<file path="src/rtl/simon_host_driver.sv">
// Stream-to-handshake driver for one SIMON core: assembles keys/blocks from W-bit words,
// runs the newKey/newData handshakes and streams the result back. Optional watchdog: SIMON_DRV_TIMEOUT_EN.
module simon_host_driver #(
   parameter int N         = 64,
   parameter int M         = 4,
   parameter int W         = 32,
   parameter int TO_CYCLES = 1023
) (
   input  logic             clk,
   input  logic             nR,
   input  logic             in_valid,
   output logic             in_ready,
   input  logic [W-1:0]     in_data,
   input  logic             in_is_key,
   input  logic             in_enc_dec,
   output logic             out_valid,
   input  logic             out_ready,
   output logic [W-1:0]     out_data,
   output logic             out_last,
   output logic             err_nokey,
   output logic             err_timeout,
   output logic             newKey,
   output logic             newData,
   output logic             enc_dec,
   output logic             readData,
   output logic [2*N-1:0]   plain,
   output logic [M*N-1:0]   key,
   input  logic             ldKey,
   input  logic             ldData,
   input  logic             doneKey,
   input  logic             doneData,
   input  logic [2*N-1:0]   cipher
);

   localparam int AW = M*N;
   localparam int BW = 2*N;
   localparam int KW = AW/W;
   localparam int DW = BW/W;
   localparam int CW = $clog2(KW+1);

   localparam logic [2:0] S_IDLE      = 3'd0;
   localparam logic [2:0] S_COLLECT   = 3'd1;
   localparam logic [2:0] S_SEND_KEY  = 3'd2;
   localparam logic [2:0] S_WAIT_KEY  = 3'd3;
   localparam logic [2:0] S_SEND_DATA = 3'd4;
   localparam logic [2:0] S_WAIT_DATA = 3'd5;
   localparam logic [2:0] S_DRAIN     = 3'd6;

   if ((BW % W) != 0 || (AW % W) != 0 || M < 2 || TO_CYCLES < 1) begin : g_bad_cfg
      $error("simon_host_driver: invalid parameter set");
   end

   logic [2:0]    state_q, state_d;
   logic [CW-1:0] cnt_q, cnt_d, nxt;
   logic          is_key_q, is_key_d, dir_q, dir_d;
   logic [AW-1:0] asm_q, asm_d, key_q, key_d;
   logic [BW-1:0] plain_q, plain_d, result_q, result_d;
   logic          key_loaded_q, key_loaded_d;
   logic          enc_dec_q, enc_dec_d, newKey_q, newKey_d, newData_q, newData_d;
   logic          readData_q, readData_d, in_ready_q, in_ready_d;
   logic          out_valid_q, out_valid_d, out_last_q, out_last_d;
   logic [W-1:0]  out_data_q, out_data_d;
   logic          err_nokey_q, err_nokey_d, err_to_q, err_to_d;
   logic          frame_done, frame_key, frame_dir;

`ifdef SIMON_DRV_TIMEOUT_EN
   localparam int TW = $clog2(TO_CYCLES+1);
   logic [TW-1:0] to_q, to_d;
   logic          timed;
`endif

   always_comb begin
      state_d      = state_q;
      cnt_d        = cnt_q;
      is_key_d     = is_key_q;
      dir_d        = dir_q;
      asm_d        = asm_q;
      key_d        = key_q;
      plain_d      = plain_q;
      result_d     = result_q;
      key_loaded_d = key_loaded_q;
      enc_dec_d    = enc_dec_q;
      newKey_d     = newKey_q;
      newData_d    = newData_q;
      readData_d   = 1'b0;
      out_valid_d  = out_valid_q;
      out_last_d   = out_last_q;
      out_data_d   = out_data_q;
      err_nokey_d  = 1'b0;
      err_to_d     = 1'b0;
      frame_done   = 1'b0;
      frame_key    = is_key_q;
      frame_dir    = dir_q;
      nxt          = CW'(cnt_q + 1'b1);

      case (state_q)
         S_IDLE: if (in_valid && in_ready_q) begin
            is_key_d   = in_is_key;
            dir_d      = in_enc_dec;
            frame_key  = in_is_key;
            frame_dir  = in_enc_dec;
            asm_d[W-1:0] = in_data;
            cnt_d      = CW'(1);
            state_d    = S_COLLECT;
            frame_done = ((in_is_key ? KW : DW) == 1);
         end
         S_COLLECT: if (in_valid && in_ready_q) begin
            for (int unsigned i = 1; i < KW; i++)
               if (cnt_q == CW'(i)) asm_d[i*W +: W] = in_data;
            cnt_d      = nxt;
            frame_done = (cnt_q == CW'((is_key_q ? KW : DW) - 1));
         end
         S_SEND_KEY: if (newKey_q && ldKey) begin
            newKey_d = 1'b0;
            state_d  = S_WAIT_KEY;
         end
         S_WAIT_KEY: if (doneKey) begin
            key_loaded_d = 1'b1;
            state_d      = S_IDLE;
         end
         S_SEND_DATA: if (newData_q && ldData) begin
            newData_d = 1'b0;
            state_d   = S_WAIT_DATA;
         end
         S_WAIT_DATA: if (doneData) begin
            result_d   = cipher;
            readData_d = 1'b1;
            cnt_d      = '0;
            state_d    = S_DRAIN;
         end
         S_DRAIN: begin
            // first DRAIN cycle only loads word 0, giving the 2-cycle doneData-to-data latency
            if (!out_valid_q) begin
               out_valid_d = 1'b1;
               out_data_d  = result_q[W-1:0];
               out_last_d  = (DW == 1);
            end else if (out_ready) begin
               if (cnt_q == CW'(DW-1)) begin
                  out_valid_d = 1'b0;
                  out_last_d  = 1'b0;
                  cnt_d       = '0;
                  state_d     = S_IDLE;
               end else begin
                  cnt_d      = nxt;
                  out_last_d = (nxt == CW'(DW-1));
                  for (int unsigned i = 0; i < DW; i++)
                     if (nxt == CW'(i)) out_data_d = result_q[i*W +: W];
               end
            end
         end
         default: state_d = S_IDLE;
      endcase

      if (frame_done) begin
         cnt_d = '0;
         if (frame_key) begin
            key_d        = asm_d;
            key_loaded_d = 1'b0;
            newKey_d     = 1'b1;
            state_d      = S_SEND_KEY;
         end else if (key_loaded_q) begin
            plain_d   = asm_d[BW-1:0];
            enc_dec_d = frame_dir;
            newData_d = 1'b1;
            state_d   = S_SEND_DATA;
         end else begin
            err_nokey_d = 1'b1;
            state_d     = S_IDLE;
         end
      end

`ifdef SIMON_DRV_TIMEOUT_EN
      timed = (state_q == S_SEND_KEY) || (state_q == S_WAIT_KEY) ||
              (state_q == S_SEND_DATA) || (state_q == S_WAIT_DATA);
      to_d  = (timed && state_d == state_q) ? TW'(to_q + 1'b1) : '0;
      if (timed && to_q == TW'(TO_CYCLES-1)) begin
         newKey_d     = 1'b0;
         newData_d    = 1'b0;
         readData_d   = 1'b0;
         err_to_d     = 1'b1;
         key_loaded_d = 1'b0;
         state_d      = S_IDLE;
         to_d         = '0;
      end
`endif

      in_ready_d = (state_d == S_IDLE) || (state_d == S_COLLECT);
   end

   always_ff @(posedge clk) begin
      if (!nR) begin
         state_q      <= S_IDLE;
         cnt_q        <= '0;
         is_key_q     <= 1'b0;
         dir_q        <= 1'b0;
         asm_q        <= '0;
         key_q        <= '0;
         plain_q      <= '0;
         result_q     <= '0;
         key_loaded_q <= 1'b0;
         enc_dec_q    <= 1'b0;
         newKey_q     <= 1'b0;
         newData_q    <= 1'b0;
         readData_q   <= 1'b0;
         in_ready_q   <= 1'b0;
         out_valid_q  <= 1'b0;
         out_last_q   <= 1'b0;
         out_data_q   <= '0;
         err_nokey_q  <= 1'b0;
         err_to_q     <= 1'b0;
      end else begin
         state_q      <= state_d;
         cnt_q        <= cnt_d;
         is_key_q     <= is_key_d;
         dir_q        <= dir_d;
         asm_q        <= asm_d;
         key_q        <= key_d;
         plain_q      <= plain_d;
         result_q     <= result_d;
         key_loaded_q <= key_loaded_d;
         enc_dec_q    <= enc_dec_d;
         newKey_q     <= newKey_d;
         newData_q    <= newData_d;
         readData_q   <= readData_d;
         in_ready_q   <= in_ready_d;
         out_valid_q  <= out_valid_d;
         out_last_q   <= out_last_d;
         out_data_q   <= out_data_d;
         err_nokey_q  <= err_nokey_d;
         err_to_q     <= err_to_d;
      end
   end

`ifdef SIMON_DRV_TIMEOUT_EN
   always_ff @(posedge clk) begin
      if (!nR) to_q <= '0;
      else     to_q <= to_d;
   end
   assign err_timeout = err_to_q;
`else
   assign err_timeout = 1'b0;
`endif

   assign in_ready  = in_ready_q;
   assign out_valid = out_valid_q;
   assign out_data  = out_data_q;
   assign out_last  = out_last_q;
   assign err_nokey = err_nokey_q;
   assign newKey    = newKey_q;
   assign newData   = newData_q;
   assign enc_dec   = enc_dec_q;
   assign readData  = readData_q;
   assign plain     = plain_q;
   assign key       = key_q;

endmodule
</file>
<file path="config.mk">
export PLATFORM = asap7
export DESIGN_NAME = simon_host_driver
export DESIGN_NICKNAME = d
export VERILOG_FILES = /design/src/rtl/simon_host_driver.sv
export SDC_FILE = /design/constraint.sdc
export NUM_CORES = 1
export LEC_CHECK = 0
export BUFFER_PORTS_ARGS = -buffer_cell BUFx2_ASAP7_75t_R
export CELL_PAD_IN_SITES_DETAIL_PLACEMENT = 1
export CELL_PAD_IN_SITES_GLOBAL_PLACEMENT = 1
export CORE_ASPECT_RATIO = 1.75
export CORE_UTILIZATION = 46
export CORNER = BC
export DETAILED_ROUTE_END_ITERATION = 12
export PLACE_DENSITY = 0.82
export SLEW_MARGIN = 20
export SYNTH_ARGS = -nofsm -noshare
export SYNTH_HDL_FRONTEND = slang
export SYNTH_SLANG_ARGS = --single-unit
</file>
<file path="constraint.sdc">
# times in ps, capacitances in fF
create_clock -name clk -period 300 [get_ports clk]
set_input_delay 60 -clock clk [delete_from_list [all_inputs] [get_ports clk]]
set_output_delay 60 -clock clk [all_outputs]
set_load 2 [all_outputs]
</file>
==> Yosys cells after proc, flatten, opt, wreduce, memory -nomap -nowiden <==
Index checks and enable logic that the tools add are counted.
{ "totals": {"ff_bits": 818, "latchBits": 0, "ramBits": 0, "rom_bits": 0, "input_bits": 170, "out_inout_bits": 425, "word_cells": 134, "mem_count": 0} }
{ "classes": {"addsub": 2, "multipliers": 0, "div_mod_pow": 0, "n_lt_le_gt_ge": 0, "n_eq_ne": 27, "n_shift": 0, "mux": 67, "bitwise_logic": 3, "n_reduce_logical": 17} }
{ "op_table": {"columns": ["cell", "n"], "rows": [
  ["$mux W32", 16],
  ["$mux W224", 2],
  ["$mux W3", 11],
  ["$mux W4", 8],
  ["$mux W1", 27],
  ["$pmux W3 S7", 1],
  ["$eq A4 B2 Y1 const B", 4],
  ["$eq A4 B3 Y1 const B", 4],
  ["$pmux W4 S4", 1],
  ["$ne A2 B2 Y1 const B", 7],
  ["$eq A4 B1 Y1 const B", 3],
  ["$eq A3 B3 Y1 const B", 3],
  ["$reduce_and A2 Y1", 4],
  ["$eq A3 B1 Y1 const B", 2],
  ["$eq A3 B2 Y1 const B", 2],
  ["$logic_not A3 Y1", 2],
  ["$reduce_and A6 Y1", 1],
  ["$ne A5 B1 Y1 const B", 1],
  ["$add A4 B1 Y4 const B", 1],
  ["$eq A4 B4 Y1", 1],
  ["$logic_not A4 Y1", 1],
  ["$reduce_and A4 Y1", 1],
  ["$reduce_bool A4 Y1", 1],
  ["$sub A4 B1 Y4 const B", 1],
  ["other kinds (7)", 11]
]} }

==> Logic depth before layout (Yosys ltp) <==
Gate-level depths: netlist of the first run.
{ "logic_depth": {"depth_word": 9, "mapped_depth": 10, "mapped_depth_nobuf": 5} }

==> Least setup slack after synthesis of the first run <==
OpenSTA, ideal clock, no wires.
{ "synth_timing": {"path_type": "input -> register", "from": "input in_valid", "to": "register key_q[128] (netlist: key[128])", "setup_ps": 15.2, "arrival_ps": 230.4, "required_ps": 284.8, "setup_slack_ps": 54.4, "path_stages": 9, "path_buffers": 4, "path_cell_list": "AND2x4 -> AND4x1 -> BUFx3 -> AND4x2 -> OA21x2 -> BUFx6f -> BUFx12f -> BUFx12f -> OA211x2"} }
{ "synth_via": {"elab_chain_cells": 4, "elab_cells_between_ends": 9, "cone_classes": "mux: 7; reduce/logical: 2"} }
{ "synth_rtl": {"columns": ["element", "line", "rtl"], "rows": [
  ["start: declaration", "11", "input logic in_valid,"],
  ["$logic_and A1 B1 Y1 *", "97, 107", null],
  ["$mux W1, on equally long branches", "107, 97", null],
  ["$pmux W1 S2 or $mux W1 (tied branches)", null, null],
  ["$reduce_and A2 Y1 (no source line)", null, null],
  ["end signal: assignment", "217", "key_q <= key_d;"],
  ["end: declaration", "56", "logic [AW-1:0] asm_q, asm_d, key_q, key_d;"]
]} }
Mark *: on every way between the ends. The rest lies on a longest branch, timed or not.
A chain may end at the register's enable or synchronous reset.

==> Worst setup path after layout of the first run <==
{ "layout_timing": {"from": "register state_q[0]", "to": "register key_q[180] (netlist: key[180])"} }
{ "layout_via": {"elab_chain_cells": 3, "elab_cells_between_ends": 6, "cone_classes": "eq/ne: 1; mux: 3; reduce/logical: 2"} }
{ "layout_rtl": {"columns": ["element", "line", "rtl"], "rows": [
  ["start: declaration", "53", "logic [2:0] state_q, state_d;"],
  ["start signal: assignment", "212", "state_q <= state_d;"],
  ["$eq A3 B1 Y1 or $logic_not A3 Y1 (tied branches)", "96", "case (state_q)"],
  ["$pmux W1 S2 or $mux W1 (tied branches)", null, null],
  ["$reduce_and A2 Y1 (no source line)", null, null]
]} }
Several ways; a longest one is shown, not always the timed one.

==> impl_metrics.json, run 1 <==
{
  "post-place-cells": 4700,
  "startpoint_type": "register",
  "synth.largest_area_cell": "DFFHQNx1_ASAP7_75t_R",
  "wl_mm": 16.4,
  "pre_cts_slack_ps": 14.7,
  "floorplan.die.width_um": 27.8,
  "total_routing_usage_gr_pct": 14.5,
  "grt_overflow_total": 0,
  "internal_power_mw": 6.28,
  "drv.max_cap_violation_count": 0,
  "worst_path_max_delay_cell": "DFFHQNx1_ASAP7_75t_R",
  "worst-path-max-fanout": 87,
  "antenna-diode-count": 0,
  "vdd.ir_drop.worst_v": 0.00893,
  "final-hold-violation-count": 0,
  "ioPinCount": 595,
  "clk-insertion-delay-late_ps": 70,
  "critPathMaxStageDelay_ps": 55,
  "crit_path_end_kind": "register",
  "clock_path_buffers": 3,
  "cp_num_cells": 6,
  "skew_ps": 8.09,
  "timing_worst_slew_pin_value_ps": 177,
  "drt-m2-wl_mm": 5.38,
  "synth_top_area_share_pct": 44.6,
  "floorplan.rows": 166,
  "period_needed_ps": 289,
  "grt_pass1_wl_mm": 23.6,
  "layout_setup_ws_ps": 11.1,
  "die_h_um": 47.1,
  "avgSynthCellArea_um2": 0.136,
  "fin_cells": 4880,
  "setup_violations": 0,
  "timing.reg2reg.worst_path_depth": 6,
  "drive_gt1_share_pct": 37.5,
  "post_synthesis_to_final_layout_area_growth_pct": 13.5,
  "cts_inserted_buffers": 38,
  "final_nets": 4605,
  "tritoncts": "built",
  "drcViolationCount": 0,
  "arrival_ps": 355,
  "multi_input_comb_area_um2": 237,
  "ys_seq_area_share_pct": 44.6,
  "r2r_slack_ps": 11,
  "nFillCells": 7602,
  "slew_headroom_pct": 44.7,
  "ys_warn_count": 1,
  "synth.distinct_cells": 44,
  "final_area_um2": 607,
  "die_area_mm2": 0.00131,
  "hold_class": "input port to register",
  "initialDrtViolationCount": 1316,
  "yosys.cell_count.top_type": "DFFHQNx1_ASAP7_75t_R",
  "detail-route-antenna-nets": 0,
  "clkSinkCount": 818,
  "crit_family": "compound AO/OA/AOI/OAI gates",
  "effective_utilization_at_floorplan_pct": 46.4,
  "m3_wire_length_mm": 8.29,
  "synth.area.top_cells": "DFFHQNx1_ASAP7_75t_R, OA211x2_ASAP7_75t_R, AO221x1_ASAP7_75t_R, BUFx2_ASAP7_75t_R, INVx1_ASAP7_75t_R",
  "run_status": "completed",
  "static_power_due_to_leakage_nw": 410,
  "path_cells": "INVx2 -> AND4x1 -> NAND2x2 -> BUFx24 -> AO221x1 -> OA211x2",
  "port-buffer-count": 593,
  "pwr_density_cell_mw_per_mm2": 13400,
  "grt_setup_unrepaired": "false",
  "htreeDepth": 2,
  "switching_share_of_total_power_pct": 22.5,
  "worstReg2RegStart": "state_q[0]",
  "netSwitchingPower_mw": 1.82,
  "core-area_mm2": 0.00115,
  "hpwlAfterDp_mm": 11.3,
  "critical_path_required_ps": 366,
  "num_vias": 41700,
  "routabilityCongestion": 0.570,
  "area.sequential_um2": 239,
  "comb_power_share_pct": 6.1,
  "achievable-frequency_mhz": 3460,
  "dominantRegCellSynth": "DFFHQNx1_ASAP7_75t_R",
  "mappedNetlistNets": 4103,
  "synth.cell_area_um2": 535,
  "route.detailed.vias_per_inst": 8.55,
  "cp_num_buf_inv": 2,
  "placed_cell_area_um2": 577,
  "finalMaxSlewViolations": 0,
  "timing.setup.critical_path_class": "register to register",
  "vias_in_the_first_global_route": 37700,
  "syn-instance-count": 3933,
  "ys_ff_latch": 818,
  "path_clk_slew_ps": 20,
  "power_mw": 8.11,
  "routed-wl-m4_mm": 2.12,
  "final.setup.tns_ps": 0,
  "post_drt_wl_per_cell_um": 3.36,
  "cts_root_buffer": "BUFx16f_ASAP7_75t_R",
  "worstSetupEndpoint": "key[180]",
  "grt_max_degree": 95,
  "p_seq_share_pct": 51.0,
  "crit_start": "state_q[0]",
  "drt_first_pass_iters": 5,
  "period_share_pct": 96.3,
  "rr_endpoint": "key[180]",
  "p_clk_share_pct": 42.9,
  "synth_commonest_cells": "DFFHQNx1_ASAP7_75t_R, INVx1_ASAP7_75t_R, BUFx2_ASAP7_75t_R, OA211x2_ASAP7_75t_R, AO221x1_ASAP7_75t_R",
  "async_flop_share_pct": 0
}
-- power by group through the flow --
stage / registers (mW) / logic [mW] / clock network, mW
after detailed placement: 4.28 / 0.454 / 0
after floorplan: 4.28 / 0.317 / 0
final: 4.13 / 0.494 / 3.48
after global placement: 4.28 / 0.452 / 0
after global routing: 4.12 / 0.509 / 3.59
after CTS: 4.14 / 0.489 / 3.48
-- metrics by stage --
step	hold slack, ps	util (%)
6_report	7.18	52.7
2_1_floorplan	37.9	-
3_3_place_gp	39.0	50.1
5_1_grt	1.63	52.7
4_1_cts	0.0213	52.7
3_5_place_dp	39.3	50.1
-- layout make-up --
cell class | instances | area share [%]
clock buffers | 54 | 3.24
clock inverters | 15 | 0.291
inverters | 536 | 3.87
multi-input cells | 2130 | 39.0
flip-flops and latches | 818 | 39.3
well taps | 416 | 2.00
tie cells | 1 | 0.00721
repair buffers | 910 | 12.3
-- metal layers --
metal  GRT usage, %  part of all wire [%]  vias up
M2             31.0                    33    23100
M4             4.65                    13      390
M1                -                     -    14900
M7                0                0.0061        -
M5             3.45                   3.6        8
M6                0                     0        8
M3             31.2                    51     3266
-- registers in the layout, summed over array words and instances (netlist names) --
register,count
asm_q,256
cnt_q,4
dir_q,1
enc_dec,1
err_nokey,1
in_ready,1
is_key_q,1
key,256
key_loaded_q,1
newData,1
newKey,1
out_data,32
out_last,1
out_valid,1
plain,128
readData,1
result_q,128
state_q,3
-- worst min-delay path by stage --
| stage | cells past startpoint | end | start | slack, ps |
|---|---|---|---|---|
| after floorplan | 1 | plain[32] | plain[32] | 38 |
| after global placement | 1 | plain[46] | plain[46] | 39 |
| after detailed placement | 1 | plain[35] | plain[35] | 39 |
| after CTS | 2 | result_q[9] | cipher[9] | 0.02 |
| after global routing | 2 | result_q[101] | cipher[101] | 2 |
| final | 2 | result_q[7] | cipher[7] | 7 |
-- cells by family (layout without fill, tap and decap cells) --
| family | after synthesis | in the layout | share of synthesized area (%) |
|---|---|---|---|
| flip-flops | 818 | 818 | 44.6 |
| buffers and inverters | 984 | 1515 | 11.2 |
| AND/OR/NAND/NOR | 971 | 971 | 16.4 |
| XOR/XNOR | 1 | 1 | 0.0300 |
| AO/OA/AOI/OAI | 1158 | 1158 | 27.7 |
| other | 1 | 1 | 0.00818 |
-- worst register-to-register path, stage by stage, from the launching register on --
cell and delay, ps:
DFFHQNx1_ASAP7_75t_R 55, INVx2_ASAP7_75t_R 25, AND4x1_ASAP7_75t_R 40, NAND2x2_ASAP7_75t_R 26
BUFx24_ASAP7_75t_R 33, AO221x1_ASAP7_75t_R 82, OA211x2_ASAP7_75t_R 26
-- layout by cell type, fill, tap and decap left out, types with 67 or more instances in the layout --
cell type,instances
BUFx6f_ASAP7_75t_R,67
AO21x1_ASAP7_75t_R,99
BUFx2_ASAP7_75t_R,706
BUFx3_ASAP7_75t_R,136
OAI21x1_ASAP7_75t_R,193
OR4x1_ASAP7_75t_R,68
NAND2x1_ASAP7_75t_R,231
AO221x1_ASAP7_75t_R,257
OA21x2_ASAP7_75t_R,72
OR3x1_ASAP7_75t_R,167
AND3x1_ASAP7_75t_R,235
INVx1_ASAP7_75t_R,533
DFFHQNx1_ASAP7_75t_R,817
OA211x2_ASAP7_75t_R,391
AND2x2_ASAP7_75t_R,167
-- repair_timing --
action,CTS,global route
hold endpoints to repair,111,0
hold buffers,111,0
setup buffers,0,0
gates resized for setup,0,1
endpoints found under the setup margin,0,9
(Power assumes the default switching activity.)
==> inputs of run 2 (changes only) <==
--- a/config.mk
+++ b/config.mk
@@ -5,6 +5,7 @@
 export SDC_FILE = /design/constraint.sdc
 export NUM_CORES = 1
 export LEC_CHECK = 0
+export ABC_AREA = 1
 export BUFFER_PORTS_ARGS = -buffer_cell BUFx2_ASAP7_75t_R
 export CELL_PAD_IN_SITES_DETAIL_PLACEMENT = 1
 export CELL_PAD_IN_SITES_GLOBAL_PLACEMENT = 1
==> run 2 against run 1 <==
  * Area after synthesis up 2.5%
  * Global-route usage down 0.93 points
  * Setup slack worse by 3.2 ps
  * Die area up 2.3%
  * Via count down 6.7%
  * Sequential cell count unchanged
  * Critical endpoint is now out_data[12]
  * Largest power group unchanged
  * Highest routed layer unchanged
==> impl_metrics.json, run 2 <==
{
  "run_status": "completed",
  "post_synth_xor_area_fraction_pct": 0.0585,
  "final_nets": 5043,
  "routabilityCongestion": 0.582,
  "num_vias": 39000,
  "post_synthesis_to_final_layout_area_growth_pct": 13.9,
  "synth_comb_area_leader": "compound AO/OA/AOI/OAI gates",
  "async_flop_share_pct": 0,
  "synth_top_area_share_pct": 43.5,
  "netSwitchingPower_mw": 1.79,
  "grt_pass1_wl_mm": 22.4,
  "drcViolationCount": 0,
  "ys_ff_latch": 818,
  "mappedNetlistNets": 4501,
  "path_clk_slew_ps": 19,
  "synth.area.top_cells": "DFFHQNx1_ASAP7_75t_R, NAND2x1_ASAP7_75t_R, AOI21x1_ASAP7_75t_R, OAI21x1_ASAP7_75t_R, INVx1_ASAP7_75t_R",
  "ys_warn_count": 1,
  "detail-route-antenna-nets": 0,
  "ys_seq_area_share_pct": 43.5,
  "skew_ps": 6.82,
  "critical_path_required_ps": 356,
  "finalMaxSlewViolations": 0,
  "most_frequent_cells_in_the_layout": "NAND2x1_ASAP7_75t_R, DFFHQNx1_ASAP7_75t_R, BUFx2_ASAP7_75t_R",
  "fin_cells": 5321,
  "port-buffer-count": 593,
  "slew_headroom_pct": 36.7,
  "arrival_ps": 348,
  "dominantRegCellSynth": "DFFHQNx1_ASAP7_75t_R",
  "synth.largest_area_cell": "DFFHQNx1_ASAP7_75t_R",
  "startpoint_type": "register",
  "floorplan.rows": 168,
  "antenna-diode-count": 0,
  "synth_commonest_cells": "NAND2x1_ASAP7_75t_R, DFFHQNx1_ASAP7_75t_R, INVx1_ASAP7_75t_R, AOI21x1_ASAP7_75t_R, OAI21x1_ASAP7_75t_R",
  "wl_mm": 15.4,
  "achievable-frequency_mhz": 3420,
  "clock_path_buffers": 3,
  "total_routing_usage_gr_pct": 13.6,
  "effective_utilization_at_floorplan_pct": 46.4,
  "grt_max_degree": 79,
  "initialDrtViolationCount": 574,
  "ioPinCount": 595,
  "drive_gt1_share_pct": 23.7,
  "cts_post_setup_buffers_inserted": 0,
  "core-area_mm2": 0.00118,
  "timing_worst_slew_pin_value_ps": 202,
  "synthAdderAreaFrac_pct": 0,
  "timing.setup.critical_path_class": "register to register",
  "clkSinkCount": 818,
  "synth-compound-area-share_pct": 24.8,
  "grt_setup_unrepaired": "false",
  "setup_violations": 0,
  "internal_power_mw": 6.40,
  "hold_class": "input port to register",
  "final-hold-violation-count": 0,
  "die_h_um": 47.7,
  "post_drt_wl_per_cell_um": 2.90,
  "hpwlAfterDp_mm": 11.2,
  "comb_power_share_pct": 5.6,
  "pwr_density_cell_mw_per_mm2": 13100,
  "htreeDepth": 2,
  "die_area_mm2": 0.00134,
  "cts_inserted_buffers": 39,
  "crit_path_end_kind": "register",
  "drv.max_cap_violation_count": 0,
  "vias_in_the_first_global_route": 36500,
  "p_seq_share_pct": 50.3,
  "static_power_due_to_leakage_nw": 408,
  "vdd.ir_drop.worst_v": 0.00799,
  "tritoncts": "built",
  "synth.cell_area_um2": 548,
  "final.setup.tns_ps": 0,
  "synth.distinct_cells": 29,
  "yosys.cell_count.top_type": "NAND2x1_ASAP7_75t_R",
  "post-place-cells": 5162,
  "period_share_pct": 97.3,
  "synthSimpleGateAreaFrac_pct": 22.0,
  "floorplan.die.width_um": 28.1,
  "cts_root_buffer": "BUFx16f_ASAP7_75t_R",
  "period_needed_ps": 292,
  "syn-instance-count": 4331,
  "route.detailed.vias_per_inst": 7.32,
  "clk-insertion-delay-late_ps": 71,
  "p_clk_share_pct": 44.0,
  "grt_overflow_total": 0,
  "drt_first_pass_iters": 5,
  "switching_share_of_total_power_pct": 21.8,
  "avgSynthCellArea_um2": 0.127,
  "layout.cells.most_common": "NAND2x1_ASAP7_75t_R",
  "worst-path-max-fanout": 47
}
run 2: cell count changes after synthesis, moves of 125 or more:
cell,delta
NAND2x1_ASAP7_75t_R,+619
AOI21x1_ASAP7_75t_R,+487
OA211x2_ASAP7_75t_R,-293
NOR2x1_ASAP7_75t_R,+269
AO221x1_ASAP7_75t_R,-257
AND3x1_ASAP7_75t_R,-227
OR3x1_ASAP7_75t_R,-169
OAI21x1_ASAP7_75t_R,+167
AND2x2_ASAP7_75t_R,-125
run 2: area by class of cell:
type	count	area, um2
tie cells	1	0.0437
well taps	421	12.3
flip-flops and latches	818	239
inverters	643	28.3
repair buffers	829	66.6
fillers	8242	556
multi-input cells	2541	257
clock inverters	2	0.233
clock buffers	66	21.8
run 2: cells by family (layout without fill, tap and decap cells):
| group | Yosys count | after routing |
|---|---|---|
| buffers and inverters | 971 | 1540 |
| AND/OR/NAND/NOR | 1323 | 1323 |
| flip-flops | 818 | 818 |
| AO/OA/AOI/OAI | 1216 | 1216 |
| XOR/XNOR | 2 | 2 |
| other | 1 | 1 |
run 2: path summary, 6_finish.rpt:
path | cells past startpoint | slack [ps] | end | startpoint
setup / recovery | 9 | 8 | out_data[12] | cnt_q[1]
hold / removal | 2 | 6 | result_q[121] | cipher[121]
setup reg to reg | 9 | 8 | out_data[12] | cnt_q[1]
hold reg to reg | 3 | 44 | plain[109] | plain[109]
run 2: repair_timing:
item | CTS | global route
resized for setup | 0 | 0
endpoints found under the hold margin | 91 | 0
hold buffers | 91 | 0
run 2: routing by layer:
metal | track usage [%] | vias up | wire, um
M7 | 0 | - | 4
M6 | 0 | 2 | 1
M5 | 2.95 | 6 | 518
M4 | 3.96 | 324 | 1550
M3 | 30.0 | 1996 | 7990
M2 | 28.6 | 21900 | 5360
M1 | - | 14700 | -
run 2: critical path: stages, from the launching register on:
cell	delay [ps]
DFFHQNx1_ASAP7_75t_R	48
INVx1_ASAP7_75t_R	23
NOR2x1_ASAP7_75t_R	17
INVx1_ASAP7_75t_R	18
NOR2x2_ASAP7_75t_R	20
BUFx6f_ASAP7_75t_R	26
AO21x1_ASAP7_75t_R	41
OAI21x1_ASAP7_75t_R	11
NAND2x1_ASAP7_75t_R	8
AOI21x1_ASAP7_75t_R	9
run 2: power groups by stage:
stage | combinational, mW | clock (mW) | sequential [mW]
3_5_place_dp | 0.435 | 0 | 4.27
2_1_floorplan | 0.294 | 0 | 4.27
5_1_grt | 0.480 | 3.72 | 4.11
6_report | 0.462 | 3.60 | 4.12
3_3_place_gp | 0.433 | 0 | 4.27
4_1_cts | 0.462 | 3.62 | 4.13
run 2: through the flow:
step	instance area [um2]	total power, mW	util, %	worst slack [ps]	hold slack (ps)
2_1_floorplan	548	4.56	-	55.4	44.1
3_3_place_gp	596	4.70	50.5	14.4	43.1
3_5_place_dp	596	4.70	50.5	11.8	43.6
4_1_cts	624	8.20	52.9	24.5	0.0418
5_1_grt	624	8.31	52.9	6.71	2.65
6_report	624	8.19	52.9	7.99	6.47
==> inputs of run 3 (changes only) <==
--- a/config.mk
+++ b/config.mk
@@ -10,10 +10,10 @@
 export CELL_PAD_IN_SITES_DETAIL_PLACEMENT = 1
 export CELL_PAD_IN_SITES_GLOBAL_PLACEMENT = 1
 export CORE_ASPECT_RATIO = 1.75
-export CORE_UTILIZATION = 46
+export CORE_UTILIZATION = 41
 export CORNER = BC
 export DETAILED_ROUTE_END_ITERATION = 12
-export PLACE_DENSITY = 0.82
+export PLACE_DENSITY = 0.78
 export SLEW_MARGIN = 20
 export SYNTH_ARGS = -nofsm -noshare
 export SYNTH_HDL_FRONTEND = slang
==> constraint.sdc (replaced) <==
# times in ps, capacitances in fF
create_clock -name clk -period 250 [get_ports clk]
set_input_delay 50 -clock clk [delete_from_list [all_inputs] [get_ports clk]]
set_output_delay 50 -clock clk [all_outputs]
set_load 2 [all_outputs]
==> run 3 against run 2 <==
  * The run now ends with setup timing unresolved
  * Setup slack worse by 13 ps
  * Non-clock buffer count is 238 higher
  * Global-route usage is 0.58 points lower
  * Core utilization is 4.0 points lower
  * Sequential power is 20% higher
  * Worst hold slack better by 2.9 ps
  * Clock-buffer cell count is 10 lower
  * Clock skew is 2.4 ps higher
  * Wire length is 7.4% higher
  * First-iteration DRC count is 8.0% higher
  * Sequential share of layout area is 1.4 points lower
  * Critical endpoint is now result_q[51]
==> impl_metrics.json, run 3 (synthesis gave the netlist of run 2 again) <==
{
  "tritoncts": "built",
  "crit_path_end_kind": "register",
  "vias_in_the_first_global_route": 37800,
  "core-area_mm2": 0.00133,
  "grt_overflow_total": 0,
  "cts_inserted_buffers": 39,
  "drive_gt1_share_pct": 27.4,
  "p_clk_share_pct": 43.2,
  "fin_cells": 5586,
  "grt_setup_unrepaired": "true",
  "run_status": "finished, violations left",
  "switching_share_of_total_power_pct": 22.8,
  "routabilityCongestion": 0.571,
  "layout_setup_ws_ps": -4.53,
  "drv.max_cap_violation_count": 0,
  "worst-path-max-fanout": 79,
  "arrival_ps": 317,
  "p_seq_share_pct": 50.3,
  "path_cells": "BUFx3 -> INVx1 -> AND3x1 -> INVx3 -> BUFx24 -> NAND2x1 -> OA211x2",
  "cts_root_buffer": "BUFx16f_ASAP7_75t_R",
  "achievable-frequency_mhz": 3930,
  "timing.setup.critical_path_class": "register to register",
  "worst_path_max_delay_cell": "DFFHQNx2_ASAP7_75t_R",
  "hpwlAfterDp_mm": 12.0,
  "startpoint_type": "register",
  "route.detailed.vias_per_inst": 7.21,
  "final_nets": 5281,
  "layout.cells.most_common": "NAND2x1_ASAP7_75t_R",
  "critical_path_required_ps": 313,
  "critPathMaxStageDelay_ps": 50,
  "num_vias": 40300,
  "clk-insertion-delay-late_ps": 72,
  "grt_max_degree": 80,
  "total_routing_usage_gr_pct": 13.0,
  "finalHoldWorstSlack_ps": 9.41,
  "hold_class": "input port to register",
  "static_power_due_to_leakage_nw": 432,
  "most_frequent_cells_in_the_layout": "NAND2x1_ASAP7_75t_R, BUFx2_ASAP7_75t_R, DFFHQNx1_ASAP7_75t_R",
  "slew_headroom_pct": 55.5,
  "worstReg2RegStart": "state_q[2]",
  "path_clk_slew_ps": 17,
  "area.sequential_um2": 239,
  "effective_utilization_at_floorplan_pct": 41.3,
  "clock_path_buffers": 3,
  "skew_ps": 9.22,
  "drt_first_pass_iters": 4,
  "ioPinCount": 595,
  "failed_checks": "setup timing",
  "initialDrtViolationCount": 620,
  "floorplan.rows": 178,
  "period_share_pct": 102,
  "final-hold-violation-count": 0,
  "internal_power_mw": 7.59,
  "setup_violations": 1,
  "nFillCells": 8903,
  "min-delay-start": "in_enc_dec",
  "post_synthesis_to_final_layout_area_growth_pct": 18.2,
  "wl_mm": 16.6,
  "crit_start": "state_q[2]",
  "comb_power_share_pct": 6.6,
  "vdd.ir_drop.worst_v": 0.00771,
  "drcViolationCount": 0,
  "multi_input_comb_area_um2": 257,
  "clkSinkCount": 818,
  "post-place-cells": 5274,
  "die_h_um": 50.4,
  "antenna-diode-count": 0,
  "htreeDepth": 2,
  "timing_worst_slew_pin_value_ps": 142,
  "finish.utilization_pct": 48.9,
  "netSwitchingPower_mw": 2.24,
  "post_drt_wl_per_cell_um": 2.97,
  "port-buffer-count": 593,
  "final.setup.tns_ps": -4.53,
  "floorplan.die.width_um": 29.6,
  "die_area_mm2": 0.00149,
  "pwr_density_cell_mw_per_mm2": 15200,
  "detail-route-antenna-nets": 0,
  "finalMaxSlewViolations": 0,
  "grt_pass1_wl_mm": 23.8,
  "period_needed_ps": 255
}
[run 3: cell types whose count changed in the layout (fill, tap and decap cells not counted), moves of 3 or more]
cell                      before  now
CKINVDCx5p33_ASAP7_75t_R       0    3
NAND2x2_ASAP7_75t_R            6   10
BUFx3_ASAP7_75t_R             87  148
BUFx6f_ASAP7_75t_R            56   88
BUFx2_ASAP7_75t_R            688  819
INVx5_ASAP7_75t_R              0    3
INVx3_ASAP7_75t_R              2    9
BUFx12f_ASAP7_75t_R            0    8
NAND2x1_ASAP7_75t_R          852  848
[run 3: per-layer routing]
metal | vias up | GRT usage [%] | wire, um
M5 | 0 | 2.62 | 509
M1 | 15200 | - | -
M6 | 0 | 0 | 0
M7 | - | 0 | 0
M2 | 22600 | 27.2 | 5750
M4 | 361 | 3.22 | 1510
M3 | 2103 | 29.5 | 8800
[run 3: worst paths after layout]
| kind | endpoint | slack (ps) | depth (start not counted) |
|---|---|---|---|
| max | result_q[51] | -5 | 7 |
| max reg2reg | result_q[51] | -5 | 7 |
| min | dir_q | 9 | 3 |
| min reg2reg | plain[41] | 43 | 3 |
[run 3: stage by stage]
| step | cell area, um2 | setup WS (ps) | power, mW |
|---|---|---|---|
| after global routing | 648 | -23.5 | 9.99 |
| after detailed placement | 606 | -7.83 | 5.67 |
| after CTS | 645 | 2.25 | 9.85 |
| final | 648 | -4.53 | 9.83 |
| after floorplan | 548 | 7.87 | 5.47 |
| after global placement | 606 | -7.09 | 5.67 |
[run 3: cell type report]
type / instances / share of cell area (%)
Tap cell: 446 / 2.01
Timing Repair Buffer: 1067 / 13.7
Clock inverter: 14 / 0.331
Clock buffer: 56 / 3.10
Inverter: 643 / 4.37
Sequential cell: 818 / 36.8
Multi-Input combinational cell: 2541 / 39.6
Tie cell: 1 / 0.00675
[run 3: critical path, delay by kind of cell, from the launching register on]
kind / cells / cell delay [ps]
AOI/OAI and AO/OA: 1 / 24
buffers and inverters: 4 / 77
DFF: 1 / 50
and+or+nand+nor: 2 / 53
[run 3: repair_timing]
item / 4_1_cts / 5_1_grt
pin swaps: 2 / 6
cloned: 0 / 1
setup buffers: 2 / 17
setup endpoints to repair: 16 / 178
gates resized for setup: 1 / 28
hold buffers: 222 / 0
hold endpoints to repair: 136 / 0
[run 3: power by group through the flow]
stage | Clock (mW) | Combinational (mW) | Sequential, mW
CTS | 4.27 | 0.633 | 4.95
detailed placement | 0 | 0.556 | 5.12
global placement | 0 | 0.554 | 5.12
floorplan | 0 | 0.353 | 5.12
finish | 4.25 | 0.644 | 4.94
global route | 4.39 | 0.669 | 4.93
